### src/rtl/stack_bus_upstream_arb_pkg.sv
// Shared definitions for the stack bus upstream concentrator.
// Optional feature macro: STACK_BUS_UP_PARITY_EN (adds even parity per buffered beat).
package stack_bus_upstream_arb_pkg;

    localparam int unsigned NUM_PE     = 4;
    localparam int unsigned PE_ID_W    = 2;
    localparam int unsigned DATA_W     = 32;
    localparam int unsigned FIFO_DEPTH = 8;
    localparam int unsigned CNTL_W     = 2;

    typedef enum logic [1:0] {
        CNTL_SOP     = 2'b00,
        CNTL_MOP     = 2'b01,
        CNTL_EOP     = 2'b10,
        CNTL_SOP_EOP = 2'b11
    } cntl_e;

    typedef enum logic {
        ST_IDLE = 1'b0,
        ST_XFER = 1'b1
    } arb_state_e;

    typedef struct packed {
        logic [PE_ID_W-1:0] pe_id;
        logic [CNTL_W-1:0]  cntl;
        logic [DATA_W-1:0]  data;
    } up_beat_t;

    localparam int unsigned BEAT_W = $bits(up_beat_t);

`ifdef STACK_BUS_UP_PARITY_EN
    localparam int unsigned FIFO_W = BEAT_W + 1;

    // Even parity: stored bit makes the total number of ones even.
    function automatic logic beat_parity(input up_beat_t beat);
        return ^beat;
    endfunction
`else
    localparam int unsigned FIFO_W = BEAT_W;
`endif

endpackage

### src/rtl/generic_fifo_sync.sv
// Synchronous FIFO with registered storage, registered full/empty flags and
// simultaneous push/pop. Pushes while full and pops while empty are ignored.
module generic_fifo_sync #(
    parameter int unsigned WIDTH = 32,
    parameter int unsigned DEPTH = 8
) (
    input  logic             clk,
    input  logic             rst,
    input  logic             push,
    input  logic [WIDTH-1:0] push_data,
    input  logic             pop,
    output logic [WIDTH-1:0] head,
    output logic             full,
    output logic             empty
);

    localparam int unsigned AW = (DEPTH > 1) ? $clog2(DEPTH) : 1;
    localparam int unsigned CW = AW + 1;

    logic [WIDTH-1:0] mem [DEPTH];
    logic [AW-1:0]    wr_ptr;
    logic [AW-1:0]    rd_ptr;
    logic [CW-1:0]    count;
    logic [CW-1:0]    count_nxt;
    logic             do_push;
    logic             do_pop;

    assign do_push = push && !full;
    assign do_pop  = pop && !empty;
    assign head    = mem[rd_ptr];

    // Occupancy after this cycle's push/pop.
    always_comb begin
        count_nxt = count + CW'(do_push) - CW'(do_pop);
    end

    // Pointers, occupancy, flags and storage.
    always_ff @(posedge clk or posedge rst) begin
        if (rst) begin
            wr_ptr <= '0;
            rd_ptr <= '0;
            count  <= '0;
            full   <= 1'b0;
            empty  <= 1'b1;
            for (int unsigned i = 0; i < DEPTH; i++) begin
                mem[i] <= '0;
            end
        end else begin
            if (do_push) begin
                mem[wr_ptr] <= push_data;
                wr_ptr      <= wr_ptr + AW'(1);
            end
            if (do_pop) begin
                rd_ptr <= rd_ptr + AW'(1);
            end
            count <= count_nxt;
            full  <= (count_nxt == CW'(DEPTH));
            empty <= (count_nxt == CW'(0));
        end
    end

endmodule

### src/rtl/stack_bus_upstream_arb.sv
// Upstream concentrator: round-robin packet arbitration over NUM_PE PE ports,
// buffered into a FIFO and presented to the stack bus manager tagged with PE id.
// Optional feature macro: STACK_BUS_UP_PARITY_EN (adds mgr_up_parity output).
module stack_bus_upstream_arb
    import stack_bus_upstream_arb_pkg::*;
(
    input  logic                      clk,
    input  logic                      reset_poweron,
    input  logic [NUM_PE-1:0]         pe_up_valid,
    input  logic [CNTL_W*NUM_PE-1:0]  pe_up_cntl,
    input  logic [DATA_W*NUM_PE-1:0]  pe_up_data,
    output logic [NUM_PE-1:0]         pe_up_ready,
    output logic                      mgr_up_valid,
    output logic [CNTL_W-1:0]         mgr_up_cntl,
    output logic [DATA_W-1:0]         mgr_up_data,
    output logic [PE_ID_W-1:0]        mgr_up_pe_id,
    input  logic                      mgr_up_ready,
    output logic                      proto_err
`ifdef STACK_BUS_UP_PARITY_EN
    ,
    output logic                      mgr_up_parity
`endif
);

    arb_state_e         state;
    logic [PE_ID_W-1:0] rr_ptr;
    logic [PE_ID_W-1:0] grant;
    logic [PE_ID_W-1:0] pick;
    logic [PE_ID_W-1:0] idx;
    logic               found;
    logic               first_beat;
    logic               accept;
    logic               beat_err;
    logic [CNTL_W-1:0]  sel_cntl;
    logic [DATA_W-1:0]  sel_data;
    logic               fifo_full;
    logic               fifo_empty;
    logic               fifo_pop;
    up_beat_t           push_beat;
    up_beat_t           head_beat;
    logic [FIFO_W-1:0]  fifo_wdata;
    logic [FIFO_W-1:0]  fifo_head;

    assign sel_cntl = pe_up_cntl[grant*CNTL_W +: CNTL_W];
    assign sel_data = pe_up_data[grant*DATA_W +: DATA_W];
    assign accept   = (state == ST_XFER) && pe_up_valid[grant] && !fifo_full;

    // First requesting PE at or after rr_ptr, wrapping modulo NUM_PE.
    always_comb begin
        pick  = rr_ptr;
        found = 1'b0;
        idx   = rr_ptr;
        for (int unsigned i = 0; i < NUM_PE; i++) begin
            idx = rr_ptr + PE_ID_W'(i);
            if (!found && pe_up_valid[idx]) begin
                pick  = idx;
                found = 1'b1;
            end
        end
    end

    // Only the granted PE sees ready, and only while the FIFO has room.
    always_comb begin
        pe_up_ready = '0;
        if (state == ST_XFER && !fifo_full) begin
            pe_up_ready[grant] = 1'b1;
        end
    end

    // Packet framing check on the accepted beat.
    always_comb begin
        if (first_beat) begin
            beat_err = (sel_cntl == CNTL_MOP) || (sel_cntl == CNTL_EOP);
        end else begin
            beat_err = (sel_cntl == CNTL_SOP) || (sel_cntl == CNTL_SOP_EOP);
        end
    end

    // Arbiter FSM: grant in IDLE, hold the grant until the packet ends.
    always_ff @(posedge clk or posedge reset_poweron) begin
        if (reset_poweron) begin
            state      <= ST_IDLE;
            rr_ptr     <= '0;
            grant      <= '0;
            first_beat <= 1'b0;
            proto_err  <= 1'b0;
        end else begin
            case (state)
                ST_IDLE: begin
                    if (|pe_up_valid) begin
                        grant      <= pick;
                        first_beat <= 1'b1;
                        state      <= ST_XFER;
                    end
                end
                ST_XFER: begin
                    if (accept) begin
                        first_beat <= 1'b0;
                        if (beat_err) begin
                            proto_err <= 1'b1;
                        end
                        if (sel_cntl[1]) begin
                            state  <= ST_IDLE;
                            rr_ptr <= grant + PE_ID_W'(1);
                        end
                    end
                end
                default: state <= ST_IDLE;
            endcase
        end
    end

    // FIFO write word: tagged beat, plus parity when enabled.
    always_comb begin
        push_beat.pe_id = grant;
        push_beat.cntl  = sel_cntl;
        push_beat.data  = sel_data;
`ifdef STACK_BUS_UP_PARITY_EN
        fifo_wdata = {beat_parity(push_beat), push_beat};
`else
        fifo_wdata = push_beat;
`endif
    end

    assign fifo_pop = mgr_up_valid && mgr_up_ready;

    generic_fifo_sync #(
        .WIDTH (FIFO_W),
        .DEPTH (FIFO_DEPTH)
    ) u_fifo (
        .clk       (clk),
        .rst       (reset_poweron),
        .push      (accept),
        .push_data (fifo_wdata),
        .pop       (fifo_pop),
        .head      (fifo_head),
        .full      (fifo_full),
        .empty     (fifo_empty)
    );

    assign head_beat    = up_beat_t'(fifo_head[BEAT_W-1:0]);
    assign mgr_up_valid = !fifo_empty;
    assign mgr_up_cntl  = head_beat.cntl;
    assign mgr_up_data  = head_beat.data;
    assign mgr_up_pe_id = head_beat.pe_id;
`ifdef STACK_BUS_UP_PARITY_EN
    assign mgr_up_parity = fifo_head[BEAT_W];
`endif

endmodule

### config.mk
export PLATFORM = asap7
export DESIGN_NAME = stack_bus_upstream_arb
export DESIGN_NICKNAME = d
export VERILOG_FILES = /design/src/rtl/stack_bus_upstream_arb_pkg.sv /design/src/rtl/generic_fifo_sync.sv /design/src/rtl/stack_bus_upstream_arb.sv
export SDC_FILE = /design/constraint.sdc
export NUM_CORES = 1
export LEC_CHECK = 0
export BUFFER_PORTS_ARGS = -buffer_cell BUFx4_ASAP7_75t_R
export CORE_MARGIN = 1.2
export CORE_UTILIZATION = 56
export CORNER = TC
export CTS_BUF_LIST = BUFx4_ASAP7_75t_R BUFx8_ASAP7_75t_R
export CTS_CLUSTER_SIZE = 28
export DETAILED_ROUTE_END_ITERATION = 16
export GPL_TIMING_DRIVEN = 0
export HOLD_SLACK_MARGIN = 2.0
export MAX_ROUTING_LAYER = M5
export PLACE_DENSITY_LB_ADDON = 0.08
export SKIP_CTS_REPAIR_TIMING = 1
export SYNTH_ARGS = -nofsm -noshare
export SYNTH_HDL_FRONTEND = slang
export SYNTH_SLANG_ARGS = --single-unit
export TNS_END_PERCENT = 20
### constraint.sdc
# times in ps, capacitances in fF
create_clock -name clk -period 1260 [get_ports clk]
set_input_delay 63 -clock clk [delete_from_list [all_inputs] [get_ports clk]]
set_output_delay 63 -clock clk [all_outputs]
set_load 1 [all_outputs]
Yosys cells after proc, flatten, opt, wreduce, memory -nomap -nowiden --
Cells that the tools add are included.
Operators by class: $add $sub $neg 8, $lt $le $gt $ge 9, eq/ne operators 6, shifts and indexed selects 2, mux-type cells 33, bitwise logic cells 3, reductions and logical operators 25
Operators with widths (number):
- 288-bit bitwise mux | 1
- 128-bit by 8-bit variable part select with 32-bit output | 1
- 36-bit binary-select mux with 3-bit select | 1
- 36-bit demux with 3-bit select | 1
- 36-bit 2-to-1 mux | 3
- 2-bit by 3-bit < comparator with 1-bit output, second input constant | 5
- 1-bit 2-to-1 mux | 15
- 1-bit logical AND | 11
- 1-bit binary-select mux with 2-bit select | 5
- 4-bit greater-or-equal comparator, second input constant | 2
- 3-bit NOT with 4-bit output | 2
- 8-bit by 4-bit variable part select with 2-bit output | 1
- 3-bit by 1-bit adder with 3-bit output, second input constant | 2
- 2-bit 2-to-1 mux | 3
- 3-bit AND reduction | 2
- 1-bit logical NOT | 5
- 2-bit by 1-bit adder with 2-bit output, second input constant | 2
- 2-bit adder, second input constant | 2
- 4-bit by 1-bit adder with 4-bit output | 1
- 2-bit == test, second input constant | 2
- 4-bit == test, second input constant | 1
- 4-bit logical NOT | 1
- 4-bit by 1-bit < comparator with 1-bit output, second input constant | 1
- 4-bit 2-to-1 mux | 1
- 12 further kinds | 15
Word-level totals: bits in registers 307, input bits 143, output and inout port bits 42, logic and storage cells 104

Logic depth before layout (Yosys ltp) --
Gate-level depths: netlist of run 1.
word-level depth 12, mapped depth 12, depth with buffers taken out 9

Cells and area by module --
A second synthesis of run 1 with hierarchy kept.
Second synthesis, totals: cells, all modules 1855, area total of the unflattened synthesis 260.049 µm²
By module, submodules not included:
- generic_fifo_sync | instances 1, cells each 1553, area an instance 230.699 µm², seq. area each 113.724 µm²
- stack_bus_upstream_arb | instances 1, cells each 302, area an instance 29.350 µm², seq. area each 2.654 µm²

Worst setup path after synthesis of run 1 --
Ideal clock, no wire load.
path type register to register, start point register grant[0], end point register u_fifo.empty, library setup time 22.2 ps, arrival 365.9 ps, data required time 1237.8 ps, slack 872.0 ps, stages on the path, launching flop included 12, buffers on the path 2, clock period less this slack 388.0 ps, cells stage by stage DFFASRHQNx1 -> AND2x2 -> AO21x1 -> AO22x2 -> BUFx6f -> BUFx2 -> NAND2x1 -> FAx1 -> XNOR2x2 -> XNOR2x2 -> NOR2x1 -> AND4x1
Between the ends: word-level cells in the longest chain between the ends 8
Ends and longest elaborated chain:
- start, declared | RTL line stack_bus_upstream_arb.sv:27 | logic [PE_ID_W-1:0] grant;
- start signal, assigned | RTL line stack_bus_upstream_arb.sv:91 | grant <= pick;
- 1-bit binary-select mux with 2-bit select | RTL line stack_bus_upstream_arb.sv:46 | assign accept = (state == ST_XFER) && pe_up_valid[grant] && !fifo_full;
- 1-bit 2-to-1 mux (not written as such) | RTL line stack_bus_upstream_arb.sv:46
- 1-bit logical AND (2 in series) | RTL line stack_bus_upstream_arb.sv:46
- 1-bit logical AND | RTL line generic_fifo_sync.sv:28 | assign do_push = push && !full;
- 4-bit by 1-bit adder with 4-bit output | RTL line generic_fifo_sync.sv:34 | count_nxt = count + CW'(do_push) - CW'(do_pop);
- 4-bit by 1-bit subtractor with 4-bit output | RTL line generic_fifo_sync.sv:34
- net u_fifo.count_nxt[2] | RTL line generic_fifo_sync.sv:24 | logic [CW-1:0] count_nxt;
- 4-bit logical NOT | RTL line generic_fifo_sync.sv:58 | empty <= (count_nxt == CW'(0));
- end signal, assigned | RTL line generic_fifo_sync.sv:58
- end, declared | RTL line generic_fifo_sync.sv:14 | output logic empty
The timed path passes the listed nets, and every way through them passes these cells. The select of a mux whose other input is x is not followed. A chain may end at the register's enable or synchronous reset.

Worst setup path in the final report of run 1 --
start point register u_fifo.rd_ptr[0], end point output port mgr_up_data[21]
Between the ends: word-level cells in the longest chain between the ends 4
Ends and longest elaborated chain:
- start, declared | RTL line generic_fifo_sync.sv:22 | logic [AW-1:0] rd_ptr;
- start signal, assigned | RTL line generic_fifo_sync.sv:54 | rd_ptr <= rd_ptr + AW'(1);
- 3-bit NOT with 4-bit output (not written as such) | RTL line generic_fifo_sync.sv:30 | assign head = mem[rd_ptr];
- 36-bit binary-select mux with 3-bit select | RTL line generic_fifo_sync.sv:30
- 36-bit 2-to-1 mux (not written as such) (2 in series) | RTL line generic_fifo_sync.sv:30
- end, declared | RTL line stack_bus_upstream_arb.sv:15 | output logic [DATA_W-1:0] mgr_up_data,
No other way between the ends. The select of a mux whose other input is x is not followed.

==> qor.yml, run 1 <==
critical_path:
  critPathLaunchType: "register"
  cp-end-kind: "output pin"
  cp_data_arrival_time_ps: 393
  cp_slowest_stage_delay_ps: 71
  crit_chain: "BUFx2 > BUFx2 > NAND2x1 > OA211x2 > OR3x1 > OA21x2 > BUFx4"
  critPathBufInv: 3
  crit_family: "buffers and inverters"
  cp_max_fo: 10
  slowest_stage: "DFFASRHQNx1"
  cp_common_cell: "BUFx2"
  crit_required_ps: 1197
  worst-setup-path-type: "register to output pin"
detailed_routing:
  ant_nets: 0
  dr.pass1.iters: 4
  drc: 0
  routedWlPerCell_um: 2.80
  m2Wirelength_um: 2400
  vias_per_cell: 8.18
  wl_um: 7420
  drt_iter0_drc: 527
  wl_m3_um: 3700
  wl_m4_um: 1130
  via_count: 21700
die:
  rows: 81
  ios: 185
  die_x_um: 24.5
  core_area_um2: 482
  start_util_pct: 56.8
  design.die.area_um2: 600
  dieHeight_um: 24.5
global_route:
  track_usage_pct: 19.4
  grt_pass1_wl_um: 11100
  grt_pass1_vias: 19500
  grt_overflow_total: 0
  grt_max_degree: 54
layout:
  mostFrequentLayoutCells: "307 x DFFASRHQNx1, 307 x TIEHIx1, 206 x OAI21x1, 193 x BUFx4, 163 x INVx1"
  drive_above_1_share_pct: 30.6
  layoutNonFillerInstCount: 2648
  syn2layout_area_growth_pct: 18.1
  finish.utilization_pct: 67.1
  nets: 2603
  nFillCells: 2639
  antenna_cells: 0
logic_synthesis:
  synth_fa_ha_area_share_pct: 0.0746
  synth_comb_area_leader: "compound AO/OA/AOI/OAI gates"
  ys_seq_area_share_pct: 42.5
  avgSynthCellArea_um2: 0.142
  yosysWarnings: 1
  synthFlopType: "DFFASRHQNx1"
  synth_top_area_cell: "DFFASRHQNx1"
  synth_area_um2: 274
  synth-async-reset-ratio_pct: 100
  synth-compound-area-share_pct: 26.3
  yosys.area_share.simple_pct: 20.6
  synthXorXnorAreaFrac_pct: 0.528
  syn_inst: 1922
  synthDistinctLibCells: 34
  synth_top_area_share_pct: 42.5
  synthTopCellsByArea: "DFFASRHQNx1 43%, OAI21x1 8.8%, AOI21x1 6.3%"
  ys_ff_latch: 307
sta:
  drv_slew: 0
  finalCritPeriodShare_pct: 36.2
  period_minus_slack_ps: 456
  slew_headroom_pct: 61.6
  hold_viol_final: 0
  rsz0062_at_grt: "false"
  finalSetupViolCount: 0
  skew_ps: 8.21
  tightest_slew_ps: 123
  fmax_mhz: 2190
cts:
  cts_buffer_depth: 3
  clk_pin_slew_ps: 15
  cts_tree: "done"
  htreeDepth: 2
  numCtsBuffers: 39
  insertion_delay_ps: 88
  cts_root_buffer: "BUFx8"
  clock-sinks: 307
pwr:
  irDropWorstVdd_mv: 3.06
  finalPower_mw: 2.04
  power.leakage_nw: 239
  pwr_density_cell_mw_per_mm2: 6300
placed_design:
  dp.cells: 2579
  io_buffers: 182
  place.gp.congestion: 0.669
  hpwl_um: 5810
min_path:
  hold_path_class: "input pin to async pin"
outcome:
  status: "finished, final reports clean"
run:
  maxCapViolations: 0
[sequential cells by signal (all words and copies together) (netlist names)]
name and flops:
u_fifo.count 4, u_fifo.empty 1, rr_ptr 2, proto_err 1, u_fifo.full 1, u_fifo.mem 288, state 1, u_fifo.rd_ptr 3
u_fifo.wr_ptr 3, first_beat 1, grant 2
[final timing paths]
path                                              startpoint                      endpoint  slack [ps]  cells after the start
worst min-delay path                           reset_poweron   u_fifo.mem[237]$_DFFE_PP0P_          11                      3
worst min register to register    u_fifo.mem[42]$_DFFE_PP0P_    u_fifo.mem[42]$_DFFE_PP0P_          55                      1
max in group asynchronous                      reset_poweron         rr_ptr[1]$_DFFE_PP0P_        1063                      6
min in group clk                                mgr_up_ready  u_fifo.rd_ptr[0]$_DFFE_PP0P_          36                      3
worst max register to register          grant[0]$_DFFE_PP0P_        u_fifo.empty$_DFF_PP1_         825                     11
worst max-delay path            u_fifo.rd_ptr[0]$_DFFE_PP0P_               mgr_up_data[21]         804                      7
[cell usage after synthesis, drive strengths merged (13+ instances only)]
master / count
NAND2: 150
AND2: 14
OR4: 147
BUF: 209
OA21: 47
DFFASRHQN: 307
OA211: 142
INV: 166
AO21: 80
OR2: 69
AOI21: 148
OAI21: 206
AND4: 149
NOR2: 13
OR3: 43
[routing by layer]
layer | global-route usage (%) | share of wire (%)
M7 | - | 0
M6 | - | 0
M3 | 30.9 | 50
M5 | 2.39 | 2.5
M2 | 34.6 | 32
M4 | 4.66 | 15
[stage by stage]
| step | hold slack [ps] | setup slack (ps) | instance area (µm²) | setup TNS, ps |
|---|---|---|---|---|
| CTS | -6.19 | 807 | 323 | 0 |
| global placement | 55.5 | -301 | 310 | -301 |
| global route | 8.55 | 795 | 323 | 0 |
| detailed placement | 56.3 | 824 | 313 | 0 |
| finish | 11.2 | 804 | 323 | 0 |
| floorplan | 54.2 | 32.7 | 287 | 0 |
[power by group]
group | switching [mW] | internal [mW]
Clock | 0.107 | 0.146
Sequential | 0.117 | 0.500
Combinational | 0.652 | 0.516
[cells by family (layout without fill, tap and decap cells)]
group | count (synthesis) | in the layout
compound gates | 635 | 635
buf+inv | 375 | 633
simple gates | 594 | 594
fa+ha+maj | 1 | 1
flops | 307 | 307
xor+xnor | 9 | 9
other cells | 1 | 307
[final cells by class]
class | count | area (µm²) | share of cell area [%]
timing repair buffer | 190 | 21.4 | 6.61
tap | 162 | 4.72 | 1.46
clock inverter | 9 | 0.598 | 0.185
sequential | 307 | 116 | 36.0
buffer | 209 | 20.0 | 6.19
tie | 307 | 13.4 | 4.16
clock buffer | 59 | 9.52 | 2.95
inverter | 166 | 7.33 | 2.27
multi-input combinational | 1239 | 130 | 40.2
[worst min-delay path, stage by stage]
cell and delay, ps:
BUFx2 15, BUFx4 25, INVx4 26
Power figures use the tool's default switching activity.
==> run 2: changes to the inputs <==
==> constraint.sdc (replaced) <==
# times in ps, capacitances in fF
create_clock -name clk -period 375 [get_ports clk]
set_input_delay 18.75 -clock clk [delete_from_list [all_inputs] [get_ports clk]]
set_output_delay 18.75 -clock clk [all_outputs]
set_load 1 [all_outputs]
==> run 2 against run 1 <==
Against the previous run: worst setup slack worse by 800 ps; final area up 1.4%; die area unchanged; via count up 0.79%; hold slack worse by 1.9 ps; largest cell class unchanged.
==> qor.yml, run 2 (same netlist as run 1, synthesis figures left out) <==
placed_design:
  place.gp.congestion: 0.674
  io_buffers: 182
  placedInstanceArea_um2: 311
  hpwl_um: 5750
layout:
  antenna_cells: 0
  mostFrequentLayoutCells: "307 x DFFASRHQNx1, 307 x TIEHIx1, 206 x OAI21x1, 198 x BUFx4, 160 x INVx1"
  nFillCells: 2506
  largest_reg_flops: 288
  syn2layout_area_growth_pct: 19.8
  finish.utilization_pct: 68.0
  drive_above_1_share_pct: 31.4
  reg_top3: "u_fifo.mem: 288 flops, u_fifo.count: 4 flops"
  nets: 2624
  fin_area_um2: 328
  top_register: "u_fifo.mem"
min_path:
  min_path_cells: 4
  hold_path_class: "input pin to register"
die:
  rows: 81
  ios: 185
  dieHeight_um: 24.5
  start_util_pct: 56.8
  design.die.area_um2: 600
  core_area_um2: 482
  die_x_um: 24.5
sta:
  drv_slew: 0
  hold_viol_final: 0
  fmax_mhz: 2690
  finalCritPeriodShare_pct: 99.1
  rsz0062_at_grt: "true"
  finalSetupViolCount: 0
  period_minus_slack_ps: 372
  skew_ps: 5.84
  tightest_slew_ps: 282
  slew_headroom_pct: 12.0
global_route:
  grt-busiest-layer: "M2"
  track_usage_pct: 19.5
  grt_max_degree: 125
  grt_overflow_total: 0
  grt_pass1_vias: 19600
  grtUsagem4_pct: 4.22
  grt_pass1_wl_um: 11200
  m2_usage_pct: 34.7
  m3_usage_pct: 31.2
critical_path:
  cp_common_cell: "BUFx12f"
  reg2reg_depth: 10
  cp-end-kind: "output pin"
  crit_family: "buffers and inverters"
  cp_max_fo: 10
  worst-setup-path-type: "register to output pin"
  cp.depth: 7
  cp_data_arrival_time_ps: 353
  cp_slowest_stage_delay_ps: 68
  crit_required_ps: 356
  crit_chain: "BUFx6f > BUFx12f > BUFx12f > OA211x2 > OR3x1 > OA21x2 > BUFx4"
  critPathBufInv: 4
  critPathLaunchType: "register"
  slowest_stage: "DFFASRHQNx1"
pwr:
  pwr_density_cell_mw_per_mm2: 21500
  power.leakage_nw: 246
  irDropWorstVdd_mv: 12.2
  finalPower_mw: 7.05
detailed_routing:
  via_count: 21800
  vias_per_cell: 8.18
  drc: 0
  routedWlPerCell_um: 2.82
  ant_nets: 0
  dr.pass1.iters: 4
  drt_iter0_drc: 599
  wl_um: 7540
cts:
  cts_tree: "done"
  clock-sinks: 307
  clk_pin_slew_ps: 15
  htreeDepth: 2
  cts_buffer_depth: 3
  cts_root_buffer: "BUFx8"
  numCtsBuffers: 39
  insertion_delay_ps: 85
run:
  maxCapViolations: 0
outcome:
  status: "finished, final reports clean"
run 2: changes by cell type in the layout (fill, tap and decap cells not counted), sizes merged:
cell and change:
BUF +26, INV -5
run 2: through the flow:
step | setup slack (ps) | std cells | setup TNS, ps | hold slack [ps]
floorplan | -13.0 | 2228 | -18.5 | 49.8
global placement | -53.2 | 2572 | -140 | 55.4
detailed placement | -52.2 | 2574 | -95.4 | 46.0
CTS | -53.1 | 2642 | -1052 | -45.2
global route | -5.04 | 2669 | -111 | 3.36
finish | 3.43 | 2669 | 0 | 9.34
run 2: final timing paths:
kind                       slack (ps)                            to                    startpoint
min                                 9  u_fifo.rd_ptr[0]$_DFFE_PP0P_                  mgr_up_ready
min in group asynchronous          12   u_fifo.mem[178]$_DFFE_PP0P_                 reset_poweron
max in group asynchronous         206     u_fifo.mem[4]$_DFFE_PP0P_                 reset_poweron
min reg2reg                        55    u_fifo.mem[59]$_DFFE_PP0P_    u_fifo.mem[59]$_DFFE_PP0P_
max reg2reg                        15        u_fifo.empty$_DFF_PP1_          grant[0]$_DFFE_PP0P_
max                                 3               mgr_up_data[31]  u_fifo.rd_ptr[1]$_DFFE_PP0P_
run 2: final cells by class:
cell class | count | area, µm² | share of cell area [%]
tie | 307 | 13.4 | 4.10
inverter | 166 | 7.54 | 2.30
timing repair buffer | 212 | 21.9 | 6.70
multi-input combinational | 1239 | 130 | 39.7
tap | 162 | 4.72 | 1.44
buffer | 208 | 23.5 | 7.17
clock buffer | 64 | 9.96 | 3.04
sequential | 307 | 116 | 35.5
clock inverter | 4 | 0.233 | 0.0712
run 2: power by group:
part	total [mW]	leakage, nW	internal (mW)	switching (mW)
Combinational	4.12	175	1.88	2.24
Sequential	2.07	57.0	1.68	0.390
Clock	0.858	13.5	0.504	0.354
Total	7.05	246	4.07	2.98
run 2: metal layers:
layer,part of all wire [%],wire length (µm),up-vias
M4,15,1110,178
M1,-,-,7658
M2,32,2420,12200
M7,0,0,-
M5,2.7,206,0
M3,50,3800,1796
M6,0,0,0
run 2: worst min-delay path, cell delays in order:
cell     delay, ps
BUFx2           13
BUFx4           22
NAND2x1         20
XNOR2x2         31
==> run 3: changes to the inputs <==
--- a/config.mk
+++ b/config.mk
@@ -5,9 +5,12 @@
 export SDC_FILE = /design/constraint.sdc
 export NUM_CORES = 1
 export LEC_CHECK = 0
+export ABC_AREA = 1
 export BUFFER_PORTS_ARGS = -buffer_cell BUFx4_ASAP7_75t_R
+export CELL_PAD_IN_SITES_DETAIL_PLACEMENT = 0
+export CELL_PAD_IN_SITES_GLOBAL_PLACEMENT = 1
 export CORE_MARGIN = 1.2
-export CORE_UTILIZATION = 56
+export CORE_UTILIZATION = 45
 export CORNER = TC
 export CTS_BUF_LIST = BUFx4_ASAP7_75t_R BUFx8_ASAP7_75t_R
 export CTS_CLUSTER_SIZE = 28
==> run 3 against run 2 <==
Against the previous run: die area up 19%; cell count increased by 2.7%; clock power grew 3.7%; the flow now finishes with violations (slew limit); register-to-register slack lost 12 ps; synthesized cell count is 2.4% higher; final area shrank 1.7%; non-clock buffer count is 9 lower; flip-flop and latch count unchanged; utilization shrank 13 points; wire length grew 13%.
==> qor.yml, run 3 <==
logic_synthesis:
  yosysMostFrequentCell: "AO21x1"
  syn_inst: 1969
  synth-async-reset-ratio_pct: 100
  synthTopCellsByArea: "DFFASRHQNx1 44%, AO21x1 22%, NAND2x1 11%"
  synth_top_area_cell: "DFFASRHQNx1"
  synthFlopType: "DFFASRHQNx1"
  ys_ff_latch: 307
  yosysWarnings: 1
  ys_seq_area_share_pct: 43.8
  synthDistinctLibCells: 29
  synth_area_um2: 266
  synth_top_area_share_pct: 43.8
  synth_common_cells: "655 x AO21x1, 343 x NAND2x1, 307 x DFFASRHQNx1, 288 x OR3x1, 168 x BUFx2"
  avgSynthCellArea_um2: 0.135
placed_design:
  place.gp.congestion: 0.649
  place_ws_ps: -66.1
  io_buffers: 184
  hpwl_um: 6220
  dp.cells: 2640
cts:
  cts_buffer_depth: 3
  clock-sinks: 307
  clk_pin_slew_ps: 15
  numCtsBuffers: 41
  insertion_delay_ps: 86
  cts_tree: "done"
  cts_root_buffer: "BUFx8"
  htreeDepth: 2
detailed_routing:
  via_count: 22500
  vias_per_cell: 8.19
  drc: 0
  routedWlPerCell_um: 3.11
  ant_nets: 0
  wl_um: 8520
  dr.pass1.iters: 4
  drt_iter0_drc: 630
layout:
  final_common_cell: "AO21x1"
  nets: 2683
  top_register: "u_fifo.mem"
  reg_top3: "u_fifo.mem: 288 flops, u_fifo.count: 4 flops"
  register_area_um2: 116
  syn2layout_area_growth_pct: 21.2
  mostFrequentLayoutCells: "647 x AO21x1, 342 x NAND2x1, 307 x DFFASRHQNx1, 307 x TIEHIx1, 288 x OR3x1"
  drive_above_1_share_pct: 20.7
  multiInputGateArea_um2: 133
  largest_reg_flops: 288
  layoutNonFillerInstCount: 2741
  nFillCells: 3255
  antenna_cells: 0
sta:
  period_minus_slack_ps: 372
  hold_viol_final: 0
  skew_ps: 4.81
  layout_setup_ws_ps: 3.07
  tightest_slew_ps: 356
  finalSetupViolCount: 0
  slew_headroom_pct: -11.2
  drv_slew: 41
  rsz0062_at_grt: "true"
  worst_hold_slack_ps: 7.59
  finalSetupTns_ps: 0
  finalCritPeriodShare_pct: 99.2
  fmax_mhz: 2690
die:
  start_util_pct: 45.6
  design.die.area_um2: 713
  ios: 185
  dieHeight_um: 26.7
  core_area_um2: 583
  die_x_um: 26.7
  rows: 89
critical_path:
  cp-end-kind: "register"
  reg2reg_depth: 11
  crit_required_ps: 440
  cp_data_arrival_time_ps: 437
  cp_max_fo: 10
  critPathLaunchType: "register"
  worst-setup-path-type: "register to register"
pwr:
  seqPwrFrac_pct: 26.5
  power.leakage_nw: 216
  finalPower_mw: 7.46
  p_clk_share_pct: 11.9
  internal_power_mw: 4.25
  switching_share_pct: 43.0
  irDropWorstVdd_mv: 5.58
  netSwitchingPower_mw: 3.21
  p_comb_share_pct: 61.5
  pwr_density_cell_mw_per_mm2: 23200
global_route:
  m3_usage_pct: 28.3
  grt_overflow_total: 0
  grt-busiest-layer: "M2"
  grt_pass1_vias: 19400
  grt_pass1_wl_um: 12100
  track_usage_pct: 18.2
  grt_max_degree: 122
  grtUsagem4_pct: 2.92
  m2_usage_pct: 34.0
outcome:
  status: "finished, violations left"
  violations: "slew limit"
min_path:
  hold_path_class: "input pin to register"
  min_path_cells: 4
run:
  maxCapViolations: 0
-- run 3: cell types whose count changed in the layout (fill, tap and decap cells not counted), sizes merged, moves of 33 or more --
cell	delta
AO21	+575
OR3	+245
NAND2	+193
OAI21	-192
AND4	-148
OR4	-147
OA211	-142
AOI21	-140
INV	-133
OR2	-69
OA21	-46
AO22	+33
-- run 3: power by group through the flow --
stage | logic (mW) | registers (mW) | clock network, mW
after floorplan | 3.31 | 1.94 | 0
after global placement | 4.28 | 1.99 | 0
after detailed placement | 4.31 | 1.99 | 0
after global routing | 4.75 | 2.00 | 0.930
final | 4.59 | 1.98 | 0.890
after CTS | 4.33 | 1.97 | 0.894
-- run 3: worst max-delay path, cell delays in order (launching register included) --
cell	delay (ps)
DFFASRHQNx1	79
BUFx6f	31
NOR2x2	18
AO22x2	29
OAI21x1	15
BUFx6f	26
NOR2x2	23
INVx4	13
BUFx6f	28
BUFx12f	28
OR3x1	32
NAND2x1	12
-- run 3: per-stage QoR --
step                      area, µm²  util [%]
after CTS                       315      54.1
final                           322      55.3
after floorplan                 279         -
after global routing            322      55.3
after detailed placement        305      52.3
after global placement          303      52.1
-- run 3: logic make-up after synthesis --
kind of cell,Yosys count,synth area share (%)
buffers and inverters,225,6.11
xor gates and xnor gates,13,0.784
other,1,0.0165
and+or+nand+nor,676,22.4
adders and majority gates,1,0.0768
AOI/OAI and AO/OA,746,26.8
DFF,307,43.8
-- run 3: final timing paths --
path / startpoint / to / slack [ps]
worst max-delay path: grant[0]$_DFFE_PP0P_ / u_fifo.mem[37]$_DFFE_PP0P_ / 3
worst min-delay path: pe_up_data[2] / u_fifo.mem[146]$_DFFE_PP0P_ / 8
worst max register to register: grant[0]$_DFFE_PP0P_ / u_fifo.mem[37]$_DFFE_PP0P_ / 3
worst min register to register: proto_err$_DFFE_PP0P_ / proto_err$_DFFE_PP0P_ / 57
max in group asynchronous: reset_poweron / u_fifo.empty$_DFF_PP1_ / 97
min in group asynchronous: reset_poweron / u_fifo.mem[88]$_DFFE_PP0P_ / 11
-- run 3: area by class of cell --
type,instances,area share (%)
clock inverters,2,0.0407
plain buffers,190,5.54
flip-flops and latches,307,36.1
repair buffers,221,7.25
tie cells,307,4.17
multi-input cells,1436,41.4
well taps,178,1.61
inverters,35,0.588
clock buffers,65,3.24
-- run 3: layer usage --
metal  routed length, µm  vias up
M5                   291        0
M3                  4150     1843
M4                   981      242
M6                     0        0
M1                     -     7677
M2                  3100    12700
M7                     0        -
